### src/rtl/jk_bank_pkg.sv
// Shared constants for the JK bank arbiter: {j,k} opcodes, FSM encoding, requester ids.
// Helper functions split an opcode into its j and k components.
package jk_bank_pkg;

  localparam logic [1:0] OP_HOLD = 2'b00;
  localparam logic [1:0] OP_CLR  = 2'b01;
  localparam logic [1:0] OP_SET  = 2'b10;
  localparam logic [1:0] OP_TGL  = 2'b11;

  typedef enum logic {
    ST_IDLE = 1'b0,
    ST_EXEC = 1'b1
  } state_e;

  localparam logic REQ_A = 1'b0;
  localparam logic REQ_B = 1'b1;

  function automatic logic op_j(input logic [1:0] op);
    return (op == OP_SET) || (op == OP_TGL);
  endfunction

  function automatic logic op_k(input logic [1:0] op);
    return (op == OP_CLR) || (op == OP_TGL);
  endfunction

endpackage

### src/rtl/jk_bank.sv
// Bank of WIDTH independent JK flip-flops with synchronous active-high reset.
module jk_bank #(
  parameter int WIDTH = 8
) (
  input  logic             clk,
  input  logic             rst,
  input  logic [WIDTH-1:0] j,
  input  logic [WIDTH-1:0] k,
  output logic [WIDTH-1:0] q,
  output logic [WIDTH-1:0] q_bar
);

  // Per-bit JK characteristic: q+ = j & ~q | ~k & q.
  always_ff @(posedge clk) begin
    if (rst) q <= '0;
    else     q <= (j & ~q) | (~k & q);
  end

  assign q_bar = ~q;

endmodule

### src/rtl/jk_bank_arbiter.sv
// Round-robin arbiter between requesters A and B; the granted command drives
// the JK bank's J/K inputs for its repeat count, then pulses done.
module jk_bank_arbiter
  import jk_bank_pkg::*;
#(
  parameter int WIDTH = 8,
  parameter int CW    = 4
) (
  input  logic             clk,
  input  logic             rst,
  input  logic             a_valid,
  output logic             a_ready,
  input  logic [1:0]       a_op,
  input  logic [WIDTH-1:0] a_mask,
  input  logic [CW-1:0]    a_cnt,
  input  logic             b_valid,
  output logic             b_ready,
  input  logic [1:0]       b_op,
  input  logic [WIDTH-1:0] b_mask,
  input  logic [CW-1:0]    b_cnt,
  output logic [WIDTH-1:0] q,
  output logic [WIDTH-1:0] q_bar,
  output logic             busy,
  output logic             done,
  output logic             grant_id
);

  localparam logic [CW-1:0] CNT_ONE = CW'(1);

  state_e           state, state_next;
  logic             rr_last;
  logic [1:0]       op_r;
  logic [WIDTH-1:0] mask_r;
  logic [CW-1:0]    rem;
  logic             pick_b;
  logic             hs;
  logic [WIDTH-1:0] j, k;
  logic [CW-1:0]    sel_cnt;

  // Handshake: a command transfers at a rising edge where valid and ready are
  // both high; ready is only offered in IDLE, to one requester, never in reset.
  always_comb begin
    pick_b     = b_valid && (!a_valid || (rr_last == REQ_A));
    a_ready    = 1'b0;
    b_ready    = 1'b0;
    j          = '0;
    k          = '0;
    state_next = state;
    case (state)
      ST_IDLE: begin
        a_ready = !rst && a_valid && !pick_b;
        b_ready = !rst && pick_b;
        if (a_ready || b_ready) state_next = ST_EXEC;
      end
      ST_EXEC: begin
        j = mask_r & {WIDTH{op_j(op_r)}};
        k = mask_r & {WIDTH{op_k(op_r)}};
        if (rem == CNT_ONE) state_next = ST_IDLE;
      end
      default: state_next = ST_IDLE;
    endcase
  end

  assign hs      = a_ready || b_ready;
  assign sel_cnt = pick_b ? b_cnt : a_cnt;
  assign busy    = (state == ST_EXEC);

  always_ff @(posedge clk) begin
    if (rst) state <= ST_IDLE;
    else     state <= state_next;
  end

  // rr_last resets to B so that A wins the first contended arbitration.
  always_ff @(posedge clk) begin
    if (rst) begin
      rr_last  <= REQ_B;
      grant_id <= REQ_A;
      op_r     <= OP_HOLD;
      mask_r   <= '0;
      rem      <= '0;
      done     <= 1'b0;
    end else begin
      done <= (state == ST_EXEC) && (rem == CNT_ONE);
      if (hs) begin
        rr_last  <= pick_b;
        grant_id <= pick_b;
        op_r     <= pick_b ? b_op   : a_op;
        mask_r   <= pick_b ? b_mask : a_mask;
        rem      <= (sel_cnt == '0) ? CNT_ONE : sel_cnt;
      end else if (state == ST_EXEC) begin
        rem <= rem - CNT_ONE;
      end
    end
  end

  jk_bank #(.WIDTH(WIDTH)) u_bank (
    .clk   (clk),
    .rst   (rst),
    .j     (j),
    .k     (k),
    .q     (q),
    .q_bar (q_bar)
  );

endmodule
### config.mk
export PLATFORM = ihp-sg13g2
export DESIGN_NAME = jk_bank_arbiter
export DESIGN_NICKNAME = d
export VERILOG_FILES = /design/src/rtl/jk_bank_pkg.sv /design/src/rtl/jk_bank.sv /design/src/rtl/jk_bank_arbiter.sv
export SDC_FILE = /design/constraint.sdc
export NUM_CORES = 1
export LEC_CHECK = 0
export BUFFER_PORTS_ARGS = -buffer_cell sg13g2_buf_2
export CAP_MARGIN = 5
export CORE_ASPECT_RATIO = 1.1
export CORE_MARGIN = 20
export CORE_UTILIZATION = 42
export CTS_BUF_LIST = sg13g2_buf_16
export DETAILED_ROUTE_END_ITERATION = 7
export PLACE_DENSITY = 0.69
export SYNTH_ARGS = -nofsm -noshare
export SYNTH_HDL_FRONTEND = slang
export SYNTH_SLANG_ARGS = --single-unit
### constraint.sdc
create_clock -name clk -period 1.1 [get_ports clk]
set_clock_uncertainty 0.1 [all_clocks]
set_input_delay 0.11 -clock clk [delete_from_list [all_inputs] [get_ports clk]]
set_output_delay 0.11 -clock clk [all_outputs]
set_load 0.05 [all_outputs]
==> impl_results.md, run 1 <==
- Run status: finished, final reports clean
- Endpoints failing hold: 0
- DRC: 0
- WP data required: 1.01 ns
- Die area: 0.0144 sq mm
- Placed Cells: 259
- PnR worst setup slack: 0.0772 ns
- Mapped Cells: 176
- CP Class: flip-flop to flip-flop
- Metal4 Track Usage GR: 0
- Worst-Skew Late Latency: 0.13 ns
- Fmax: 0.978 GHz
- Clock buffer depth: 2
- Mapped Area: 0.00267 sq mm
- First-pass GRT wire length: 9470 um
- Pleak: 168 nW
- Core area: 0.00602 sq mm
- H-tree levels: 2
- Detailed placement HPWL: 4840 um
- Initial antenna violation count: 0
- # nets final: 302
- Row count: 21
- Crit path capture type: flip-flop
- Setup violators final: 0
- Die Width: 116 um
- Metal2 usage: 0.149
- Final Slew Violations: 0
- Area grow syn2layout: 34.9%
- Final worst-path cycle share: 0.930
- Drt wl/cell: 22.3 um
- Worst slack, placed: -0.0341 ns
- Via Count: 1,454
- Drt pass-1 iters: 4
- Synth area leaders: dfrbpq_1 48%, a21oi_1 8.5%, and3_1 6.2%
- Total congestion overflow: 0
- CTS tree: built
- GPL Wtd Cong: 0.555
- Slew @ Worst Pin: 0.234 ns
- Number of synthesized register bits: 26
- Clk sinks: 26
- Post-synth top cells: 26 x dfrbpq_1, 25 x a21oi_1, 16 x nor2_1, 14 x inv_1, 14 x o21ai_1
- Startpoint types: flip-flop
- # diodes: 0
- Total power draw: 2.65 mW
- Starting Density: 0.444
- GR peak layer: Metal2
- Reg2reg path depth: 4
- Fillers: 346
- Critical path fanouts, max: 5
- Fin cells: 270
- Final wirelength: 6010 um
- Detailed-route vias per instance: 5.39
- Post-synthesis sequential area ratio: 0.477
- Total CTS buffers: 5
- PwrDens: 734 mW/mm^2
- Worst slew margin: 0.907
- Total I/O pin count: 53
- Count leader, synth: dfrbpq_1
- Post-synth top area share: 0.477
- Period minus WS final: 1.02 ns
- Pins over their fanout limit: 0
- Share of layout cells above drive strength 1: 0.241
- Min-delay worst type: input port to flip-flop
- Data arrival time of the critical path: 0.93 ns
- GRT Overall Usage: 0.0595
- Area leader, netlist: dfrbpq_1
- Metal3 Track Usage GR: 0.0954
- Max_cap viols: 0
- Port bufs: 52
- Max VDD drop: 0.0166 V
- Starting DRT DRC Count: 81
- Synth warn: 1
- Top_reg_cell synth: dfrbpq_1
- Post-Syn Area per Cell: 15.2 sq um
- CTS Root Cell: buf_16
- RSZ-0062 raised after global routing: false
- Largest net degree at the start of global routing: 9
- Worst Hold Depth: 2
- Die Y: 124 um
- Number of routed nets with antenna violations: 0
- Worst-path clk slew: 0.02 ns
- Vias in the first global route: 1,520
- FF-to-FF setup slack: 0.08 ns
- Synth cell types: 23
- N_taps: 0
cells in the final DEF, fill, tap and decap left out:
master	instances
a21oi_1	25
a22oi_1	12
and2_1	3
and2_2	1
and3_1	13
buf_1	21
buf_16	5
buf_2	53
buf_8	1
dfrbpq_1	26
inv_1	16
nand2_1	3
nand2_2	3
nand3_1	10
nand4_1	1
nor2_1	16
nor2_2	1
nor2b_1	10
nor3_1	5
nor4_1	2
nor4_2	1
o21ai_1	14
or2_1	1
or3_1	1
tiehi	26
report_power, final:
part | internal, mW | switching [mW] | total [mW]
Clock | 0.667 | 0.271 | 0.938
Combinational | 0.128 | 0.184 | 0.312
Sequential | 1.36 | 0.0315 | 1.40
Total | 2.16 | 0.487 | 2.65
what timing repair did:
action | 4_1_cts | 5_1_grt
endpoints found under the setup margin | 0 | 8
setup buffers | 0 | 4
hold buffers | 0 | 0
resized for setup | 0 | 4
kinds of logic (layout without fill, tap and decap cells):
family	Yosys count	count (layout)	synth area share
compound gates	51	51	0.181
other cells	1	26	0.00272
simple gates	71	71	0.251
buf+inv	27	96	0.0883
flops	26	26	0.477
sequential cells by signal, summed over array words and instances (netlist names):
signal and count:
mask_r 8, u_bank.q 8, grant_id 1, done 1
busy 1, rem 4, op_r 2, rr_last 1
per-stage QoR:
stage / util / cell area [sq um] / setup TNS (ns) / hold WS [ns]
finish: 0.599 / 3610 / 0 / 0.0206
global route: 0.599 / 3610 / 0 / 0.0268
CTS: 0.591 / 3560 / 0 / 0.0104
detailed placement: 0.552 / 3320 / -0.194 / 0.158
global placement: 0.550 / 3310 / 0 / 0.156
floorplan: - / 2850 / 0 / 0.151
routing by layer:
layer,vias to the layer above,share of wire,wire [um]
Metal5,-,0,0
Metal4,0,0.022,132
Metal3,27,0.44,2650
Metal2,630,0.54,3230
Metal1,797,-,-
area by class of cell:
type	instances	area (sq um)	area share
Tie cell	26	189	0.0523
Multi-Input combinational cell	122	1170	0.325
Clock inverter	2	10.9	0.00302
Timing Repair Buffer	75	657	0.182
Clock buffer	5	227	0.0629
Inverter	14	76.2	0.0211
Sequential cell	26	1270	0.353
critical path, cell delays in order (launching register included):
cell      delay, ns
dfrbpq_1       0.20
nor2b_1        0.22
nand3_1        0.16
or3_1          0.16
nand3_1        0.05
final timing paths:
path	startpoint	to
max	busy	rem[3]
min	rst	grant_id
max reg2reg	busy	rem[3]
min reg2reg	grant_id	grant_id
(Power assumes the default switching activity.)
==> run 2: changes to the inputs <==
--- a/config.mk
+++ b/config.mk
@@ -9,10 +9,9 @@
 export CAP_MARGIN = 5
 export CORE_ASPECT_RATIO = 1.1
 export CORE_MARGIN = 20
-export CORE_UTILIZATION = 42
-export CTS_BUF_LIST = sg13g2_buf_16
+export CORE_UTILIZATION = 52
 export DETAILED_ROUTE_END_ITERATION = 7
-export PLACE_DENSITY = 0.69
+export PLACE_DENSITY = 0.83
 export SYNTH_ARGS = -nofsm -noshare
 export SYNTH_HDL_FRONTEND = slang
 export SYNTH_SLANG_ARGS = --single-unit
==> constraint.sdc (replaced) <==
create_clock -name clk -period 1 [get_ports clk]
set_clock_uncertainty 0.1 [all_clocks]
set_input_delay 0.1 -clock clk [delete_from_list [all_inputs] [get_ports clk]]
set_output_delay 0.1 -clock clk [all_outputs]
set_load 0.05 [all_outputs]
==> run 2 against run 1 <==
The run now ends with negative setup slack unresolved. Combinational power increased by 36%. Total power fell by 10%. Final area is 4.0% higher. Routed wire length grew 9.0%. Sequential power is 9% higher. Hold slack lost 0.017 ns. Non-clock buffer count rose by 12. Critical path depth increased by 3. Global-route usage increased by 0.66 points. Setup slack worse by 0.14 ns. First-iteration DRC count increased by 9.9%. Critical path type unchanged.
==> impl_results.md, run 2 (same netlist as run 1, synthesis figures left out) <==
- GRT Overall Usage: 0.0661
- Drt pass-1 iters: 4
- Pins over their fanout limit: 0
- Final worst-path cycle share: 1.06
- Max_cap viols: 0
- Area grow syn2layout: 40.3%
- Endpoints failing hold: 0
- Hold WS: 0.00317 ns
- CP Cell Sequence: nor2_2 -> buf_1 -> and2_2 -> buf_1 -> buf_2 -> a21oi_1 -> nor2_1
- Slowest stage delay, CP: 0.21 ns
- Die area: 0.0125 sq mm
- Most common cell after layout, fill and taps aside: buf_2
- Period minus WS final: 1.06 ns
- Slew @ Worst Pin: 0.206 ns
- Internal power: 1.89 mW
- Data arrival time of the critical path: 1.03 ns
- PnR worst setup slack: -0.0604 ns
- Setup violators final: 5
- Total congestion overflow: 0
- Max VDD drop: 0.00628 V
- Clk sinks: 26
- N_taps: 0
- Die Y: 115 um
- Worst slack, placed: 0.0336 ns
- # nets final: 314
- Fmax: 0.943 GHz
- Critical path fanouts, max: 5
- WP data required: 0.97 ns
- Run status: finished, violations left
- Switching Fraction: 0.205
- Detailed-route vias per instance: 5.50
- Vias in the first global route: 1,497
- Switching pwr: 489 uW
- Worst slew margin: 0.918
- Die Width: 108 um
- Top Family by Delay on Critical Path: simple AND/OR/NAND/NOR gates
- Pleak: 98.4 nW
- CTS tree: built
- Starting Density: 0.546
- First-pass GRT wire length: 9090 um
- Setup TNS: -0.198 ns
- Seq pwr share: 0.643
- Largest net degree at the start of global routing: 9
- GPL Wtd Cong: 0.573
- Commonest cells after routing, fill and taps aside: 55 x buf_2, 26 x tiehi, 24 x dfrbpq_1
- CTS Root Cell: buf_4
- WP buf/inv: 3
- Row count: 19
- Number of routed nets with antenna violations: 0
- Final Slew Violations: 0
- PwrDens: 635 mW/mm^2
- Via Count: 1,556
- Share of layout cells above drive strength 1: 0.307
- Core area: 0.00490 sq mm
- Clock buffer depth: 2
- Initial antenna violation count: 0
- Total I/O pin count: 53
- Worst-path clk slew: 0.05 ns
- Comb power frac: 0.178
- Drt wl/cell: 23.1 um
- Crit path capture type: flip-flop
- Critical path's most frequent cell: buf_1
- CP Class: flip-flop to flip-flop
- Clock network power share: 0.179
- Min-delay worst type: input port to flip-flop
- Final wirelength: 6550 um
- H-tree levels: 2
- RSZ-0062 raised after global routing: true
- Starting DRT DRC Count: 89
- Largest registers: mask_r (8), u_bank.q (8), rem (4)
- Detailed placement HPWL: 4620 um
- Port bufs: 52
- Worst-Skew Late Latency: 0.19 ns
- Startpoint types: flip-flop
- DRC: 0
- Slowest stage cell, crit path: dfrbpq_2
- Failing checks: negative setup slack
- Area after DPL: 0.00333 sq mm
- # diodes: 0
- Final Cell Area: 0.00375 sq mm
- Total power draw: 2.38 mW
- Total CTS buffers: 5
[run 2: final timing paths]
path | from | to | slack, ns | cells after the start
worst max register to register | busy | busy | -0.06 | 7
worst max-delay path | busy | busy | -0.06 | 7
worst min-delay path | a_mask[7] | mask_r[7] | 0.003 | 3
worst min register to register | rem[3] | rem[3] | 0.24 | 2
[run 2: final cells by class]
type	instances	area, sq um
Fill cell	214	1150
Tie cell	26	189
Clock inverter	2	10.9
Clock buffer	6	79.8
Sequential cell	26	1280
Multi-Input combinational cell	122	1230
Timing Repair Buffer	87	887
Inverter	14	76.2
[run 2: power groups by stage]
stage / sequential, mW / combinational [mW] / clock (mW)
global placement: 1.55 / 0.318 / 0
finish: 1.53 / 0.424 / 0.425
global route: 1.54 / 0.461 / 0.468
CTS: 1.53 / 0.351 / 0.434
detailed placement: 1.55 / 0.322 / 0
floorplan: 1.55 / 0.215 / 0
[run 2: tightest hold or removal path, delay by kind of cell]
kind | cells | cell delay, ns
AOI/OAI and AO/OA | 2 | 0.10
buffers and inverters | 1 | 0.06
[run 2: repair_timing]
item / CTS / global route
resized for setup: 11 / 26
hold buffers: 1 / 1
pin swaps: 2 / 5
endpoints found under the hold margin: 2 / 1
endpoints found under the setup margin: 2 / 23
setup buffers: 6 / 8
[run 2: metal layers]
layer | part of all wire | GRT usage | wire (um)
Metal3 | 0.42 | 0.105 | 2720
Metal2 | 0.53 | 0.170 | 3470
Metal5 | 0 | 0 | 0
Metal4 | 0.055 | 0 | 361
[run 2: through the flow]
| stage | std cells | util |
|---|---|---|
| 2_1_floorplan | 201 | - |
| 3_3_place_gp | 261 | 0.680 |
| 3_5_place_dp | 261 | 0.680 |
| 4_1_cts | 276 | 0.722 |
| 5_1_grt | 283 | 0.766 |
| 6_report | 283 | 0.766 |
==> run 3: changes to the inputs <==
--- a/config.mk
+++ b/config.mk
@@ -11,6 +11,7 @@
 export CORE_MARGIN = 20
 export CORE_UTILIZATION = 52
 export DETAILED_ROUTE_END_ITERATION = 7
+export HOLD_SLACK_MARGIN = 0.15
 export PLACE_DENSITY = 0.83
 export SYNTH_ARGS = -nofsm -noshare
 export SYNTH_HDL_FRONTEND = slang
==> run 3 against run 2 <==
The flow still finishes with violations (negative setup slack). Final area rose by 14%. Sequential share of layout area is 4.2 points lower. Combinational power increased by 27%. Cell count is 11% higher. Hold slack gained 0.20 ns. Fmax is 5.7% lower. First-iteration DRC count grew 140%. Critical path depth fell by 2. Count of clock-buffer cells in the layout is the same. Clock power up 3%. Critical path type is now flip-flop to primary output. Critical endpoint is now a_ready. Largest cell class is now buffers.
==> impl_results.md, run 3 (same netlist as run 1, synthesis figures left out) <==
- # nets final: 345
- Setup violators final: 17
- Worst Hold Depth: 4
- Initial antenna violation count: 0
- Core area: 0.00490 sq mm
- Worst slew margin: 0.928
- Worst-Skew Late Latency: 0.20 ns
- Total I/O pin count: 53
- Die Y: 115 um
- Total CTS buffers: 5
- Seq pwr share: 0.612
- Via Count: 1,981
- Hold WS: 0.208 ns
- PwrDens: 588 mW/mm^2
- Data arrival time of the critical path: 0.92 ns
- Final wirelength: 9480 um
- Clock buffer depth: 2
- Starting Density: 0.546
- GRT Overall Usage: 0.0892
- Clk sinks: 26
- Switching Fraction: 0.223
- Drt wl/cell: 30.2 um
- Max_cap viols: 0
- Worst slack, placed: 0.0336 ns
- WP data required: 0.80 ns
- CTS tree: built
- CTS Root Cell: buf_4
- Largest net degree at the start of global routing: 9
- Die area: 0.0125 sq mm
- Switching pwr: 561 uW
- Largest registers: mask_r (8), u_bank.q (8), rem (4)
- Hold Crit Start: rst
- Final worst-path cycle share: 1.12
- H-tree levels: 2
- Critical path fanouts, max: 3
- Fmax: 0.889 GHz
- Clock network power share: 0.174
- Hold Path End: mask_r[1]
- DRC: 0
- Worst-path clk slew: 0.06 ns
- # diodes: 0
- Most common cell after layout, fill and taps aside: buf_2
- Reg2reg path depth: 6
- Die Width: 108 um
- Total congestion overflow: 0
- Pins over their fanout limit: 0
- Startpoint types: flip-flop
- Internal power: 1.95 mW
- Final Slew Violations: 0
- Vias in the first global route: 1,806
- Share of layout cells above drive strength 1: 0.290
- R2R Path End: rem[3]
- Reg-to-reg critical path startpoint: rr_last
- First-pass GRT wire length: 12,200 um
- Row count: 19
- Port bufs: 52
- Comb power frac: 0.214
- CP Class: flip-flop to primary output
- CP Launch Point: rr_last
- Detailed-route vias per instance: 6.31
- Period minus WS final: 1.12 ns
- Run status: finished, violations left
- PnR worst setup slack: -0.124 ns
- Endpoints failing hold: 0
- GPL Wtd Cong: 0.573
- Max VDD drop: 0.00459 V
- N_taps: 0
- Failing checks: negative setup slack
- Area grow syn2layout: 59.7%
- Crit path capture type: primary output
- Detailed placement HPWL: 4620 um
- Pleak: 85.3 nW
- FF-to-FF setup slack: -0.10 ns
- Commonest cells after routing, fill and taps aside: 56 x buf_2, 36 x dlygate4sd3_1, 26 x tiehi
- Slew @ Worst Pin: 0.180 ns
- Starting DRT DRC Count: 211
- Number of routed nets with antenna violations: 0
- RSZ-0062 raised after global routing: true
- Min-delay worst type: input port to flip-flop
- Drt pass-1 iters: 4
-- run 3: through the flow --
stage	cell area (sq um)	setup TNS, ns	power, mW	std cells	util
floorplan	2860	0	1.77	201	-
global placement	3330	0	1.86	261	0.680
detailed placement	3330	0	1.87	261	0.680
CTS	4110	-0.0213	2.40	311	0.839
global route	4270	-1.33	2.58	314	0.872
finish	4270	-0.725	2.51	314	0.872
-- run 3: power groups by stage --
stage | clock (mW) | sequential [mW] | combinational (mW)
after CTS | 0.434 | 1.53 | 0.433
final | 0.438 | 1.54 | 0.537
after floorplan | 0 | 1.55 | 0.215
after global routing | 0.478 | 1.54 | 0.563
after detailed placement | 0 | 1.55 | 0.322
after global placement | 0 | 1.55 | 0.318
-- run 3: area by class of cell --
class / instances / area, sq um
Timing Repair Buffer: 118 / 1390
Fill cell: 131 / 626
Inverter: 14 / 76.2
Clock inverter: 2 / 10.9
Tie cell: 26 / 189
Multi-Input combinational cell: 122 / 1250
Clock buffer: 6 / 79.8
Sequential cell: 26 / 1280
-- run 3: layer usage --
| layer | up-vias | track usage | wire, um | part of all wire |
|---|---|---|---|---|
| Metal1 | 880 | - | - | - |
| Metal2 | 913 | 0.259 | 4490 | 0.47 |
| Metal3 | 186 | 0.117 | 3660 | 0.39 |
| Metal4 | 2 | 0.00744 | 1320 | 0.14 |
| Metal5 | - | 0 | 1 | 0.00011 |
-- run 3: how the worst max path moves through the flow --
stage,to,slack (ns),cells after the start
global route,a_ready,-0.16,5
CTS,a_ready,-0.01,5
floorplan,b_ready,0.005,4
finish,a_ready,-0.12,5
detailed placement,mask_r[5],0.03,6
global placement,rem[0],0.06,5
-- run 3: worst max-delay path, cell delays in order (launching register included) --
cell	delay (ns)
dfrbpq_2	0.22
nand2_2	0.09
buf_8	0.10
and2_2	0.10
nor2_2	0.10
buf_8	0.12
-- run 3: timing repair --
| action | 4_1_cts | 5_1_grt |
|---|---|---|
| endpoints found under the hold margin | 18 | 0 |
| pin swaps | 2 | 7 |
| endpoints found under the setup margin | 2 | 22 |
| setup buffers | 6 | 7 |
| cloned | 0 | 0 |
| resized for setup | 11 | 27 |
| hold buffers | 36 | 0 |
